$ cat config.mk
export PLATFORM = ihp-sg13g2
export DESIGN_NAME = watch_mode_ctrl
export DESIGN_NICKNAME = d
export VERILOG_FILES = /design/src/rtl/watch_mode_ctrl.sv
export SDC_FILE = /design/constraint.sdc
export NUM_CORES = 1
export LEC_CHECK = 0
export ABC_AREA = 1
export BUFFER_PORTS_ARGS = -buffer_cell sg13g2_buf_2
export CAP_MARGIN = 10
export CORE_MARGIN = 22
export CORE_UTILIZATION = 45
export CTS_CLUSTER_SIZE = 4
export DETAILED_ROUTE_END_ITERATION = 8
export GPL_TIMING_DRIVEN = 0
export PLACE_DENSITY = 0.66
export SYNTH_ARGS = -nofsm -noshare
export SYNTH_HDL_FRONTEND = slang
export SYNTH_SLANG_ARGS = --single-unit
$ cat constraint.sdc
create_clock -name clk -period 1.5 [get_ports clk]
set_clock_uncertainty 0.15 [all_clocks]
set_input_delay 0.225 -clock clk [delete_from_list [all_inputs] [get_ports clk]]
set_output_delay 0.225 -clock clk [all_outputs]
set_load 0.01 [all_outputs]
$ cat src/rtl/watch_mode_ctrl.sv
// watch_mode_ctrl
// ---------------------------------------------------------------------------
// Button-driven mode and time-set controller. Debounced button levels become
// mode state, one-clock hour/minute adjust pulses (with optional auto-repeat),
// stopwatch run/clear controls and display blink blanking.
//
// Optional feature macro: WATCH_AUTOREPEAT_EN
//   defined   -> holding exactly one of up/down auto-repeats the adjust pulse
//   undefined -> one pulse per press, REPEAT_DELAY/REPEAT_PERIOD unused
//
// Ports
//   clk            system clock
//   reset          synchronous, active-high reset
//   tick_1hz       one-clock strobe, once per second
//   btn_mode/up/down/start  debounced, synchronized levels (1 = pressed)
//   mode           0 TIME, 1 SET_HOUR, 2 SET_MIN, 3 STOPWATCH
//   clock_enable   1 = show time, 0 = show stopwatch
//   hour_inc/hour_dec/min_inc/min_dec  one-clock adjust pulses
//   sw_run         stopwatch running level
//   sw_clear       one-clock stopwatch clear pulse
//   blank_hours/blank_mins  blink blanking for the digit being set
// ---------------------------------------------------------------------------
module watch_mode_ctrl #(
    parameter int REPEAT_DELAY  = 8,
    parameter int REPEAT_PERIOD = 4,
    parameter int TIMEOUT_SEC   = 10
) (
    input  logic       clk,
    input  logic       reset,
    input  logic       tick_1hz,
    input  logic       btn_mode,
    input  logic       btn_up,
    input  logic       btn_down,
    input  logic       btn_start,
    output logic [1:0] mode,
    output logic       clock_enable,
    output logic       hour_inc,
    output logic       hour_dec,
    output logic       min_inc,
    output logic       min_dec,
    output logic       sw_run,
    output logic       sw_clear,
    output logic       blank_hours,
    output logic       blank_mins
);

    localparam logic [1:0] M_TIME     = 2'd0;
    localparam logic [1:0] M_SET_HOUR = 2'd1;
    localparam logic [1:0] M_SET_MIN  = 2'd2;
    localparam logic [1:0] M_SW       = 2'd3;

    localparam int B_MODE  = 0;
    localparam int B_UP    = 1;
    localparam int B_DOWN  = 2;
    localparam int B_START = 3;

    // Timeout counter runs 0..TIMEOUT_SEC-1; the tick that would reach
    // TIMEOUT_SEC performs the return to TIME instead.
    localparam int             TW       = (TIMEOUT_SEC > 1) ? $clog2(TIMEOUT_SEC) : 1;
    localparam logic [TW-1:0]  TMO_LAST = TW'(TIMEOUT_SEC - 1);

    if (REPEAT_DELAY < 2 || REPEAT_PERIOD < 2 || TIMEOUT_SEC < 1) begin : g_bad_param
        $error("watch_mode_ctrl: parameter below its minimum");
    end

    genvar gi;

    // ---------------- input sampling ----------------
    logic [3:0]    w_btn_raw;
    logic [3:0]    r_btn;
    logic [3:0]    r_prev;
    logic [3:0]    r_block;   // button seen held since reset; no edge until released
    logic [3:0]    w_edge;
    logic          r_tick;

    assign w_btn_raw = {btn_start, btn_down, btn_up, btn_mode};

    for (gi = 0; gi < 4; gi++) begin : g_edge
        assign w_edge[gi] = r_btn[gi] & ~r_prev[gi] & ~r_block[gi];
    end

    // ---------------- state ----------------
    logic [1:0]    r_mode;
    logic [TW-1:0] r_tmo;
    logic          r_phase;
    logic          r_inhibit;
    logic          r_sw_run;

    logic [1:0]    w_mode_next;
    logic [TW-1:0] w_tmo_next;
    logic          w_phase_next;
    logic          w_inhibit_next;
    logic          w_run_next;
    logic          w_fire_up;
    logic          w_fire_down;
    logic          w_fire_clear;
    logic          w_conflict;

`ifdef WATCH_AUTOREPEAT_EN
    localparam int HMAX = (REPEAT_DELAY > REPEAT_PERIOD) ? REPEAT_DELAY : REPEAT_PERIOD;
    localparam int HW   = $clog2(HMAX);

    logic          r_hold_act;
    logic          r_hold_dir;    // 0 = up, 1 = down
    logic [HW-1:0] r_hold_cnt;    // cycles left until the next repeat pulse
    logic          w_hold_act_next;
    logic          w_hold_dir_next;
    logic [HW-1:0] w_hold_cnt_next;
    logic          w_held_same;
    logic          w_held_other;

    assign w_held_same  = r_hold_dir ? r_btn[B_DOWN] : r_btn[B_UP];
    assign w_held_other = r_hold_dir ? r_btn[B_UP]   : r_btn[B_DOWN];
`endif

    // ---------------- output registers ----------------
    logic r_clock_enable, r_hour_inc, r_hour_dec, r_min_inc, r_min_dec;
    logic r_sw_clear, r_blank_hours, r_blank_mins;
    logic w_clock_enable_next, w_hour_inc_next, w_hour_dec_next;
    logic w_min_inc_next, w_min_dec_next, w_sw_clear_next;
    logic w_blank_hours_next, w_blank_mins_next;

    // An edge on one of up/down while the other is held (or both together).
    assign w_conflict = (w_edge[B_UP] & r_btn[B_DOWN]) | (w_edge[B_DOWN] & r_btn[B_UP]);

    // ---------------- state register ----------------
    always_ff @(posedge clk) begin
        if (reset) begin
            r_btn          <= '0;
            r_prev         <= '0;
            r_block        <= '1;
            r_tick         <= 1'b0;
            r_mode         <= M_TIME;
            r_tmo          <= '0;
            r_phase        <= 1'b0;
            r_inhibit      <= 1'b0;
            r_sw_run       <= 1'b0;
            r_clock_enable <= 1'b1;
            r_hour_inc     <= 1'b0;
            r_hour_dec     <= 1'b0;
            r_min_inc      <= 1'b0;
            r_min_dec      <= 1'b0;
            r_sw_clear     <= 1'b0;
            r_blank_hours  <= 1'b0;
            r_blank_mins   <= 1'b0;
`ifdef WATCH_AUTOREPEAT_EN
            r_hold_act     <= 1'b0;
            r_hold_dir     <= 1'b0;
            r_hold_cnt     <= '0;
`endif
        end else begin
            r_btn          <= w_btn_raw;
            r_prev         <= r_btn;
            r_block        <= r_block & w_btn_raw;
            r_tick         <= tick_1hz;
            r_mode         <= w_mode_next;
            r_tmo          <= w_tmo_next;
            r_phase        <= w_phase_next;
            r_inhibit      <= w_inhibit_next;
            r_sw_run       <= w_run_next;
            r_clock_enable <= w_clock_enable_next;
            r_hour_inc     <= w_hour_inc_next;
            r_hour_dec     <= w_hour_dec_next;
            r_min_inc      <= w_min_inc_next;
            r_min_dec      <= w_min_dec_next;
            r_sw_clear     <= w_sw_clear_next;
            r_blank_hours  <= w_blank_hours_next;
            r_blank_mins   <= w_blank_mins_next;
`ifdef WATCH_AUTOREPEAT_EN
            r_hold_act     <= w_hold_act_next;
            r_hold_dir     <= w_hold_dir_next;
            r_hold_cnt     <= w_hold_cnt_next;
`endif
        end
    end

    // ---------------- next-state logic ----------------
    always_comb begin
        w_mode_next     = r_mode;
        w_tmo_next      = r_tmo;
        w_phase_next    = r_phase;
        w_inhibit_next  = r_inhibit;
        w_run_next      = r_sw_run;
        w_fire_up       = 1'b0;
        w_fire_down     = 1'b0;
        w_fire_clear    = 1'b0;
`ifdef WATCH_AUTOREPEAT_EN
        w_hold_act_next = r_hold_act;
        w_hold_dir_next = r_hold_dir;
        w_hold_cnt_next = r_hold_cnt;
`endif
        if (!r_btn[B_UP] && !r_btn[B_DOWN])
            w_inhibit_next = 1'b0;

        if (r_mode == M_SW && w_edge[B_START])
            w_run_next = ~r_sw_run;

        if (w_edge[B_MODE]) begin
            // Mode advance wins over up/down edges and restarts all counters.
            w_mode_next  = r_mode + 2'd1;
            w_tmo_next   = '0;
            w_phase_next = 1'b0;
`ifdef WATCH_AUTOREPEAT_EN
            w_hold_act_next = 1'b0;
`endif
        end else begin
            case (r_mode)
                M_SET_HOUR, M_SET_MIN: begin
                    if (w_conflict) begin
                        w_inhibit_next = 1'b1;
`ifdef WATCH_AUTOREPEAT_EN
                        w_hold_act_next = 1'b0;
`endif
                    end else if (w_edge[B_UP] || w_edge[B_DOWN]) begin
                        w_fire_up   = w_edge[B_UP];
                        w_fire_down = w_edge[B_DOWN];
`ifdef WATCH_AUTOREPEAT_EN
                        w_hold_act_next = ~r_inhibit;
                        w_hold_dir_next = w_edge[B_DOWN];
                        w_hold_cnt_next = HW'(REPEAT_DELAY - 1);
`endif
                    end
`ifdef WATCH_AUTOREPEAT_EN
                    else if (r_hold_act) begin
                        // Repeat only while the same single button is still held.
                        if (!w_held_same || w_held_other) begin
                            w_hold_act_next = 1'b0;
                        end else if (r_hold_cnt == '0) begin
                            w_fire_up       = ~r_hold_dir;
                            w_fire_down     = r_hold_dir;
                            w_hold_cnt_next = HW'(REPEAT_PERIOD - 1);
                        end else begin
                            w_hold_cnt_next = r_hold_cnt - 1'b1;
                        end
                    end
`endif
                    if (r_tick)
                        w_phase_next = ~r_phase;
                    if (|r_btn) begin
                        w_tmo_next = '0;
                    end else if (r_tick) begin
                        if (r_tmo == TMO_LAST) begin
                            w_mode_next  = M_TIME;
                            w_tmo_next   = '0;
                            w_phase_next = 1'b0;
`ifdef WATCH_AUTOREPEAT_EN
                            w_hold_act_next = 1'b0;
`endif
                        end else begin
                            w_tmo_next = r_tmo + 1'b1;
                        end
                    end
                end
                M_SW: begin
                    if (w_edge[B_DOWN] && !r_sw_run)
                        w_fire_clear = 1'b1;
                end
                default: ;
            endcase
        end
    end

    // ---------------- output logic ----------------
    always_comb begin
        w_clock_enable_next = (w_mode_next != M_SW);
        w_hour_inc_next     = (r_mode == M_SET_HOUR) & w_fire_up;
        w_hour_dec_next     = (r_mode == M_SET_HOUR) & w_fire_down;
        w_min_inc_next      = (r_mode == M_SET_MIN)  & w_fire_up;
        w_min_dec_next      = (r_mode == M_SET_MIN)  & w_fire_down;
        w_sw_clear_next     = w_fire_clear;
        w_blank_hours_next  = (w_mode_next == M_SET_HOUR) & w_phase_next
                              & ~(r_btn[B_UP] | r_btn[B_DOWN]);
        w_blank_mins_next   = (w_mode_next == M_SET_MIN) & w_phase_next
                              & ~(r_btn[B_UP] | r_btn[B_DOWN]);
    end

    assign mode         = r_mode;
    assign clock_enable = r_clock_enable;
    assign hour_inc     = r_hour_inc;
    assign hour_dec     = r_hour_dec;
    assign min_inc      = r_min_inc;
    assign min_dec      = r_min_dec;
    assign sw_run       = r_sw_run;
    assign sw_clear     = r_sw_clear;
    assign blank_hours  = r_blank_hours;
    assign blank_mins   = r_blank_mins;

endmodule

==> out/metrics.cfg, run 1 <==
[clock_tree]
tritoncts=done
cts_max_level=3
postCtsSetupBuffers=0
postCtsHoldBufs=0
cts_made_buffers=9
cts_root_buf=buf_4
clockBufferDepth=2
path_clk_slew_ps=40
clock_latency_ps=220
cts.repair.resized=0
clock-sinks=29

[detailed_routing]
wl_per_cell_um=17.1
post-route-drc-count=0
first_pass_iters=4
vias=963
drtAntennaViolNets=0
via_per_inst=4.79
drtIter0Drc=41
wirelength_um=3440

[setup_path]
path_cells=xor2_1 > o21ai_1 > nor2b_2 > nor2_2 > nor3_2
crit_slowest_cell=dfrbpq_1
cp.required_ps=1440
startpoint=mode[1]$_SDFF_PP0_
startpoint_type=flop
cp_max_fo=7
worstReg2RegStart=mode[1]$_SDFF_PP0_
arrival_ps=1150
cp-end-kind=flop
cp_slowest_stage_delay_ps=260
critPathKind=reg -> reg

[yosys]
synth_top_cell_area_share_pct=59.9
yosysWarnings=1
ys_seq_area_share_pct=59.9
synth-seq-cells=29
synth_cell_types=24
synth_area_per_cell_um2=17.0
synthTopCellsByArea=dfrbpq_1, nor2_1, inv_1
syn_inst=140
netlist_area_um2=2370
synth_largest_area_cell=dfrbpq_1

[placement]
portBuffers=17
dpl.cell_count=186
hpwl_um=2700
gp_congestion=0.492

[sta]
tightest_slew_ps=356
hold_viol=0
fin_tns_setup_ps=0
max_freq_mhz=826
min_period_ps=1210
slew_headroom_pct=85.8
fin_crit_sh_pct=80.7
drv_fanout=0
setup_viol=0
drv_slew=0
rsz0062_at_grt=false

[global_route]
grt_max_degree=9
antenna_found_initial=0
grt_util_all_layers_pct=4.08
grt.overflow.total=0
grt_pass1_vias=1007
grt_pass1_wl_um=5770

[floorplan]
die_w_um=117
start_util_pct=45.6
die_area_um2=13600
std_cell_rows=19
pin_count=18
num_tap_cells=0
core_um2=5210
die_y_um=117

[power_and_ir_drop]
swShare_pct=14.9
power.share.clock_pct=26.4
p_int_mw=1.31
p_per_area_nw_per_um2=523
switchingPower_uw=229
combPwrFrac_pct=4.2
power_frac_seq_pct=69.4
peakVddDrop_v=0.00696
p_leak_nw=149

[cells_and_area]
final_cells=201
diodes=0
num-nets-final=207
n_fill_cell=311
layout-drive-gt1-share_pct=21.4
syn2layout_area_growth_pct=23.6

[outcome]
status=finished clean

[min_path]
hp-class=in -> reg
min_from=btn_start

[run]
cap_violations=0

## synthesized netlist by cell type (all sizes together)
library cell / count
dfrbpq: 29
nor2: 25
inv: 21
nand2: 17
nor3: 11
nand3: 9
a21oi: 6
nor2b: 4
o21ai: 4
and2: 3
a21o: 2
nand2b: 2
nor4: 2
buf: 1
nand3b: 1
tiehi: 1
xnor2: 1
xor2: 1
## kinds of logic after synthesis
group                  Yosys count  share of synthesized area (%)
buffers and inverters           22                           5.43
flip-flops                      29                           59.9
other                            1                          0.306
AO/OA/AOI/OAI                   12                           4.89
AND/OR/NAND/NOR                 74                           28.3
XOR/XNOR                         2                           1.22
## registers in the layout, summed over array words and instances, names as in the netlist
name	flops
blank_hours	1
clock_enable	1
hour_dec	1
hour_inc	1
mode	2
r_block	4
r_prev	4
r_phase	1
blank_mins	1
sw_run	1
min_dec	1
r_tick	1
min_inc	1
r_btn	4
r_tmo	4
sw_clear	1
## layout by cell type (no fill, tap or decap), types with 2 or more instances in the layout
cell           Yosys  routed
dlygate4sd3_1      0       3
nor3_2             4       4
nand3_1            9       9
nor2b_1            3       3
nor2_1            19      19
buf_4              0       9
nand2_2            4       4
nor2_2             6       6
nand2_1           13      13
tiehi              1      29
a21o_1             2       2
buf_1              1       2
nand2b_1           2       2
and2_1             3       3
dfrbpq_1          29      29
inv_1             19      22
buf_2              0      17
a21oi_1            6       6
nor3_1             7       7
o21ai_1            4       4
nor4_1             2       2
## metal layers
metal	routed length [um]	GRT usage [%]
Metal3	1550	6.28
Metal4	44	0
Metal5	0	0
Metal2	1840	10.6
## worst max-delay path, delay by kind of cell (launching register included)
kind | cells | cell delay [ps]
DFF | 1 | 260
xor gates and xnor gates | 1 | 210
AOI/OAI and AO/OA | 1 | 230
and+or+nand+nor | 3 | 240
## power groups by stage
stage,Sequential [mW],Combinational (mW),Clock [mW]
after floorplan,1.07,0.0428,0
after global placement,1.08,0.0576,0
after detailed placement,1.08,0.0599,0
after CTS,1.06,0.0601,0.420
after global routing,1.07,0.0749,0.455
final,1.07,0.0648,0.405
## stage by stage
step	utilization, %	power (mW)	setup slack [ps]	hold slack (ps)	cell area [um^2]
6_report	56.4	1.53	289	18.8	2930
5_1_grt	56.4	1.60	186	1.81	2930
4_1_cts	55.4	1.54	287	4.74	2880
3_5_place_dp	52.6	1.14	307	135	2740
3_3_place_gp	52.5	1.13	343	132	2730
2_1_floorplan	-	1.12	433	120	2580
## final timing paths
check | end | slack [ps] | cells past startpoint
max | r_tmo[1]$_SDFFE_PP0P_ | 290 | 5
min | r_btn[3]$_SDFF_PP0_ | 20 | 3
max reg2reg | r_tmo[1]$_SDFFE_PP0P_ | 290 | 5
min reg2reg | r_prev[0]$_SDFF_PP0_ | 140 | 2
## layout make-up
type	count	area, um^2	share of cell area [%]
Buffer	1	7.26	0.247
Clock buffer	9	131	4.45
Clock inverter	3	16.3	0.557
Inverter	21	122	4.14
Multi-Input combinational cell	88	816	27.8
Sequential cell	29	1420	48.4
Tie cell	29	210	7.17
Timing Repair Buffer	21	210	7.17
No activity file was read; power rests on OpenSTA's default activity.
==> run 2: changes to the inputs <==
--- a/config.mk
+++ b/config.mk
@@ -5,7 +5,7 @@
 export SDC_FILE = /design/constraint.sdc
 export NUM_CORES = 1
 export LEC_CHECK = 0
-export ABC_AREA = 1
+export ABC_AREA = 0
 export BUFFER_PORTS_ARGS = -buffer_cell sg13g2_buf_2
 export CAP_MARGIN = 10
 export CORE_MARGIN = 22
@@ -13,7 +13,7 @@
 export CTS_CLUSTER_SIZE = 4
 export DETAILED_ROUTE_END_ITERATION = 8
 export GPL_TIMING_DRIVEN = 0
-export PLACE_DENSITY = 0.66
+export PLACE_DENSITY = 0.67
 export SYNTH_ARGS = -nofsm -noshare
 export SYNTH_HDL_FRONTEND = slang
 export SYNTH_SLANG_ARGS = --single-unit
==> constraint.sdc (replaced) <==
create_clock -name clk -period 1.2 [get_ports clk]
set_clock_uncertainty 0.15 [all_clocks]
set_input_delay 0.18 -clock clk [delete_from_list [all_inputs] [get_ports clk]]
set_output_delay 0.18 -clock clk [all_outputs]
set_load 0.01 [all_outputs]
==> out/metrics.cfg, run 2 <==
[sta]
max_freq_mhz=886
tightest_slew_ps=176
min_period_ps=1130
fin_crit_sh_pct=94.1
drv_fanout=0
rsz0062_at_grt=false
slew_headroom_pct=93.0
hold_ws_ps=63.5
drv_slew=0
setup_viol=0
hold_viol=0

[cells_and_area]
syn2layout_area_growth_pct=32.2
fin_area_um2=3050
layout-drive-gt1-share_pct=17.0
diodes=0
final_cells=200
final_common_cell=tiehi
num-nets-final=206
layout_common_cells=tiehi, dfrbpq_1, buf_1

[outcome]
status=finished clean

[detailed_routing]
wl_per_cell_um=18.9
post-route-drc-count=0
drtIter0Drc=58
drtAntennaViolNets=0
vias=990
first_pass_iters=4
via_per_inst=4.95
wirelength_um=3770

[min_path]
min_from=reset
hp-class=in -> reg
hold-path-cell-count=3
worstHoldEndpoint=blank_mins$_SDFF_PP0_

[global_route]
grt_pass1_wl_um=6310
grt_max_degree=9
grt_util_all_layers_pct=4.25
antenna_found_initial=0
busiest_layer=Metal2
gr-usage-metal3_pct=6.37
grt_pass1_vias=1030
grt_util_metal2_pct=11.3
grt_use_metal4_pct=0
grt.overflow.total=0

[setup_path]
r2r-end=r_tmo[3]$_SDFFE_PP0P_
cp.required_ps=1140
r2r_cells=5
startpoint=mode[1]$_SDFF_PP0_
critPathKind=reg -> reg
reg2reg_slack_ps=70
cp-end-kind=flop
arrival_ps=1070
cp_max_fo=7
startpoint_type=flop
worstReg2RegStart=mode[1]$_SDFF_PP0_

[placement]
hpwl_um=2790
placed_cell_area_um2=2680
portBuffers=16
gp_congestion=0.507
dpl.cell_count=165

[clock_tree]
cts_max_level=3
cts_made_buffers=9
path_clk_slew_ps=40
clock-sinks=29
tritoncts=done
clockBufferDepth=2
clock_latency_ps=210
cts_root_buf=buf_4

[yosys]
synth_largest_area_cell=dfrbpq_1
synth_common_cells=dfrbpq_1, nor2_1, nor2b_1
netlist_area_um2=2310
synth_cell_types=26
synth_most_common_cell=dfrbpq_1
synth_area_per_cell_um2=19.6
synthTopCellsByArea=dfrbpq_1, nor2b_1, nor2_1
yosysWarnings=1
synth-seq-cells=29
ys_seq_area_share_pct=61.6
syn_inst=118
synth_top_cell_area_share_pct=61.6
synth_ff_type=dfrbpq_1

[floorplan]
start_util_pct=47.4
std_cell_rows=18
die_y_um=116
core_um2=4870
die_area_um2=13400
die_w_um=116
num_tap_cells=0
pin_count=18

[power_and_ir_drop]
p_leak_nw=127
p_per_area_nw_per_um2=634
peakVddDrop_v=0.00377

[run]
cap_violations=0

## run 2: changes by cell type in the layout (fill, tap and decap cells not counted), moves of 7 or more
cell | previous run | this run
buf_1 | 2 | 21
inv_1 | 22 | 9
nand2_1 | 13 | 2
nand3_1 | 9 | 2
nor2_1 | 19 | 11
nor2b_1 | 3 | 10
## run 2: metrics by stage
| step | total power [mW] | worst slack (ps) | utilization, % | TNS [ps] |
|---|---|---|---|---|
| global route | 2.01 | 11.0 | 62.7 | 0 |
| floorplan | 1.40 | 107 | - | 0 |
| detailed placement | 1.42 | -126 | 55.0 | -468 |
| global placement | 1.42 | -20.0 | 54.6 | -20.0 |
| CTS | 1.95 | 5.98 | 61.7 | 0 |
| finish | 1.94 | 70.9 | 62.7 | 0 |
## run 2: repair_timing
item,in CTS,in global routing
setup endpoints to repair,6,9
pin swaps,5,3
hold buffers,5,0
hold endpoints to repair,5,0
resized for setup,3,1
setup buffers,12,7
## run 2: final cells by class
| type | count | area [um^2] |
|---|---|---|
| Buffer | 3 | 29.0 |
| Clock buffer | 9 | 131 |
| Clock inverter | 3 | 16.3 |
| Fill cell | 259 | 1810 |
| Inverter | 6 | 32.7 |
| Multi-Input combinational cell | 78 | 804 |
| Sequential cell | 29 | 1420 |
| Tie cell | 29 | 210 |
| Timing Repair Buffer | 43 | 406 |
## run 2: cells by family after synthesis
logic type	Yosys count	synth area share, %
buffers and inverters	10	3.30
AOI/OAI and AO/OA	17	7.86
xor gates and xnor gates	5	3.14
other	1	0.314
DFF	29	61.6
and+or+nand+nor	56	23.8
## run 2: worst max-delay path, stage by stage (launching register included)
cell and delay, ps:
dfrbpq_2 200, buf_8 90, nand2b_2 130, a221oi_1 200, xor2_1 150, and2_1 100
## run 2: layer usage
metal,wire length [um],up-vias
Metal4,79,0
Metal5,0,-
Metal3,1530,17
Metal2,2160,413
Metal1,-,560
## run 2: how the worst max path moves through the flow
stage          slack [ps]                      to
2_1_floorplan         110   r_tmo[1]$_SDFFE_PP0P_
3_3_place_gp          -20   r_tmo[1]$_SDFFE_PP0P_
3_5_place_dp         -130   r_tmo[1]$_SDFFE_PP0P_
4_1_cts                 6   r_tmo[3]$_SDFFE_PP0P_
5_1_grt                10  blank_hours$_SDFF_PP0_
6_report               70   r_tmo[3]$_SDFFE_PP0P_
## run 2: where the power goes
| group | total (mW) | switching [mW] | internal (mW) |
|---|---|---|---|
| sequential | 1.33 | 0.0126 | 1.32 |
| clock | 0.503 | 0.222 | 0.281 |
| combinational | 0.0992 | 0.0489 | 0.0502 |
| total | 1.94 | 0.283 | 1.65 |
==> run 3: changes to the inputs <==
--- a/config.mk
+++ b/config.mk
@@ -8,12 +8,13 @@
 export ABC_AREA = 0
 export BUFFER_PORTS_ARGS = -buffer_cell sg13g2_buf_2
 export CAP_MARGIN = 10
-export CORE_MARGIN = 22
+export CORE_MARGIN = 30
 export CORE_UTILIZATION = 45
 export CTS_CLUSTER_SIZE = 4
 export DETAILED_ROUTE_END_ITERATION = 8
 export GPL_TIMING_DRIVEN = 0
 export PLACE_DENSITY = 0.67
+export SKIP_LAST_GASP = 1
 export SYNTH_ARGS = -nofsm -noshare
 export SYNTH_HDL_FRONTEND = slang
 export SYNTH_SLANG_ARGS = --single-unit
==> constraint.sdc (replaced) <==
create_clock -name clk -period 1.2 [get_ports clk]
set_clock_uncertainty 0.15 [all_clocks]
set_input_delay 0.18 -clock clk [delete_from_list [all_inputs] [get_ports clk]]
set_output_delay 0.18 -clock clk [all_outputs]
set_load 0.1 [all_outputs]
==> out/metrics.cfg, run 3 (synthesis gave the netlist of run 2 again) <==
[sta]
setup_viol=0
drv_slew=0
min_period_ps=1150
hold_ws_ps=51.7
fin_tns_setup_ps=0
max_freq_mhz=873
tightest_slew_ps=219
hold_viol=0
rsz0062_at_grt=false
fin_crit_sh_pct=95.4
slew_headroom_pct=91.3
drv_fanout=0

[cells_and_area]
fin_area_um2=3050
layout-drive-gt1-share_pct=19.5
register_area_um2=1430
post-route-util_pct=63.2
layout_common_cells=tiehi, dfrbpq_1, buf_2
syn2layout_area_growth_pct=32.3
diodes=0
num-nets-final=197
n_fill_cell=266
final_common_cell=tiehi
multi_input_area_um2=806

[setup_path]
arrival_ps=1100
worstReg2RegStart=mode[1]$_SDFF_PP0_
cp_slowest_stage_delay_ps=210
path_cells=buf_16 > nand2b_2 > a221oi_1 > xor2_1 > and2_1
cp-end-kind=flop
cp_max_fo=8
crit_family=simple AND/OR/NAND/NOR gates
reg2reg_slack_ps=50
cp_num_buf_inv=1
critPathKind=reg -> reg
r2r_cells=5
crit_slowest_cell=dfrbpq_2
r2r-end=r_tmo[1]$_SDFFE_PP0P_
startpoint_type=flop
cp.required_ps=1150

[min_path]
min_from=reset
hp-class=in -> reg
worstHoldEndpoint=blank_mins$_SDFF_PP0_
hold-path-cell-count=3

[detailed_routing]
wirelength_um=3950
first_pass_iters=4
post-route-drc-count=0
vias=964
via_per_inst=4.94
drtAntennaViolNets=0
drtIter0Drc=57
wl_per_cell_um=20.3

[global_route]
grt_max_degree=9
grt_util_all_layers_pct=3.43
grt.overflow.total=0
antenna_found_initial=0
grt_pass1_wl_um=6240
grt_pass1_vias=982

[placement]
gp_congestion=0.497
portBuffers=16
hpwl_um=2830
placed_cell_area_um2=2700

[floorplan]
core_um2=4830
std_cell_rows=18
die_y_um=132
start_util_pct=47.7
die_area_um2=17300
die_w_um=132
num_tap_cells=0
pin_count=18

[clock_tree]
clock_latency_ps=220
cts_max_level=3
tritoncts=done
clock-sinks=29
cts_made_buffers=9
cts_root_buf=buf_4
clockBufferDepth=2
path_clk_slew_ps=40

[run]
cap_violations=0

[power_and_ir_drop]
p_per_area_nw_per_um2=656
peakVddDrop_v=0.00540
power.total_mw=2.00
p_leak_nw=124

[outcome]
status=finished clean

run 3: changes by cell type in the layout (fill, tap and decap cells not counted), sizes merged:
cell and change:
buf -5
run 3: worst max-delay path by stage:
stage	start	end	slack (ps)	cells after the start
2_1_floorplan	mode[1]$_SDFF_PP0_	r_tmo[1]$_SDFFE_PP0P_	-40	5
3_3_place_gp	r_btn[2]$_SDFF_PP0_	r_tmo[1]$_SDFFE_PP0P_	-20	4
3_5_place_dp	mode[1]$_SDFF_PP0_	r_tmo[1]$_SDFFE_PP0P_	-120	6
4_1_cts	r_btn[1]$_SDFF_PP0_	r_tmo[1]$_SDFFE_PP0P_	20	5
5_1_grt	mode[1]$_SDFF_PP0_	r_tmo[2]$_SDFFE_PP0P_	2	5
6_report	mode[1]$_SDFF_PP0_	r_tmo[1]$_SDFFE_PP0P_	50	5
run 3: per-stage QoR:
| step | setup slack (ps) | instances |
|---|---|---|
| after floorplan | -35.4 | 146 |
| after global placement | -20.5 | 162 |
| after detailed placement | -119 | 165 |
| after CTS | 16.7 | 191 |
| after global routing | 2.47 | 195 |
| final | 54.9 | 195 |
run 3: power breakdown:
part	switching (mW)	internal (mW)	total, mW
clock	0.245	0.318	0.563
sequential	0.0133	1.32	1.34
combinational	0.0537	0.0500	0.104
total	0.312	1.69	2.00
run 3: worst register-to-register path, stage by stage, from the launching register on:
cell and delay (ps):
dfrbpq_2 210, buf_16 90, nand2b_2 130, a221oi_1 210, xor2_1 150, and2_1 100
run 3: routing by layer:
layer	global-route usage [%]	wire, um	up-vias	share of wire [%]
Metal1	-	-	547	-
Metal2	9.29	2270	402	57
Metal3	4.92	1600	15	40
Metal4	0	85	0	2.2
Metal5	0	0	-	0
run 3: final cells by class:
type	count	area share (%)
clock inverter	3	0.535
timing repair buffer	34	11.9
sequential	29	46.8
tie	29	6.89
clock buffer	13	5.23
buffer	3	1.25
inverter	6	1.07
multi-input combinational	78	26.4
run 3: what timing repair did:
| action | CTS | global route |
|---|---|---|
| hold buffers | 5 | 0 |
| pin swaps | 3 | 3 |
| gates resized for setup | 4 | 3 |
| setup buffers | 6 | 4 |
| endpoints found under the hold margin | 6 | 0 |
| setup endpoints to repair | 6 | 7 |
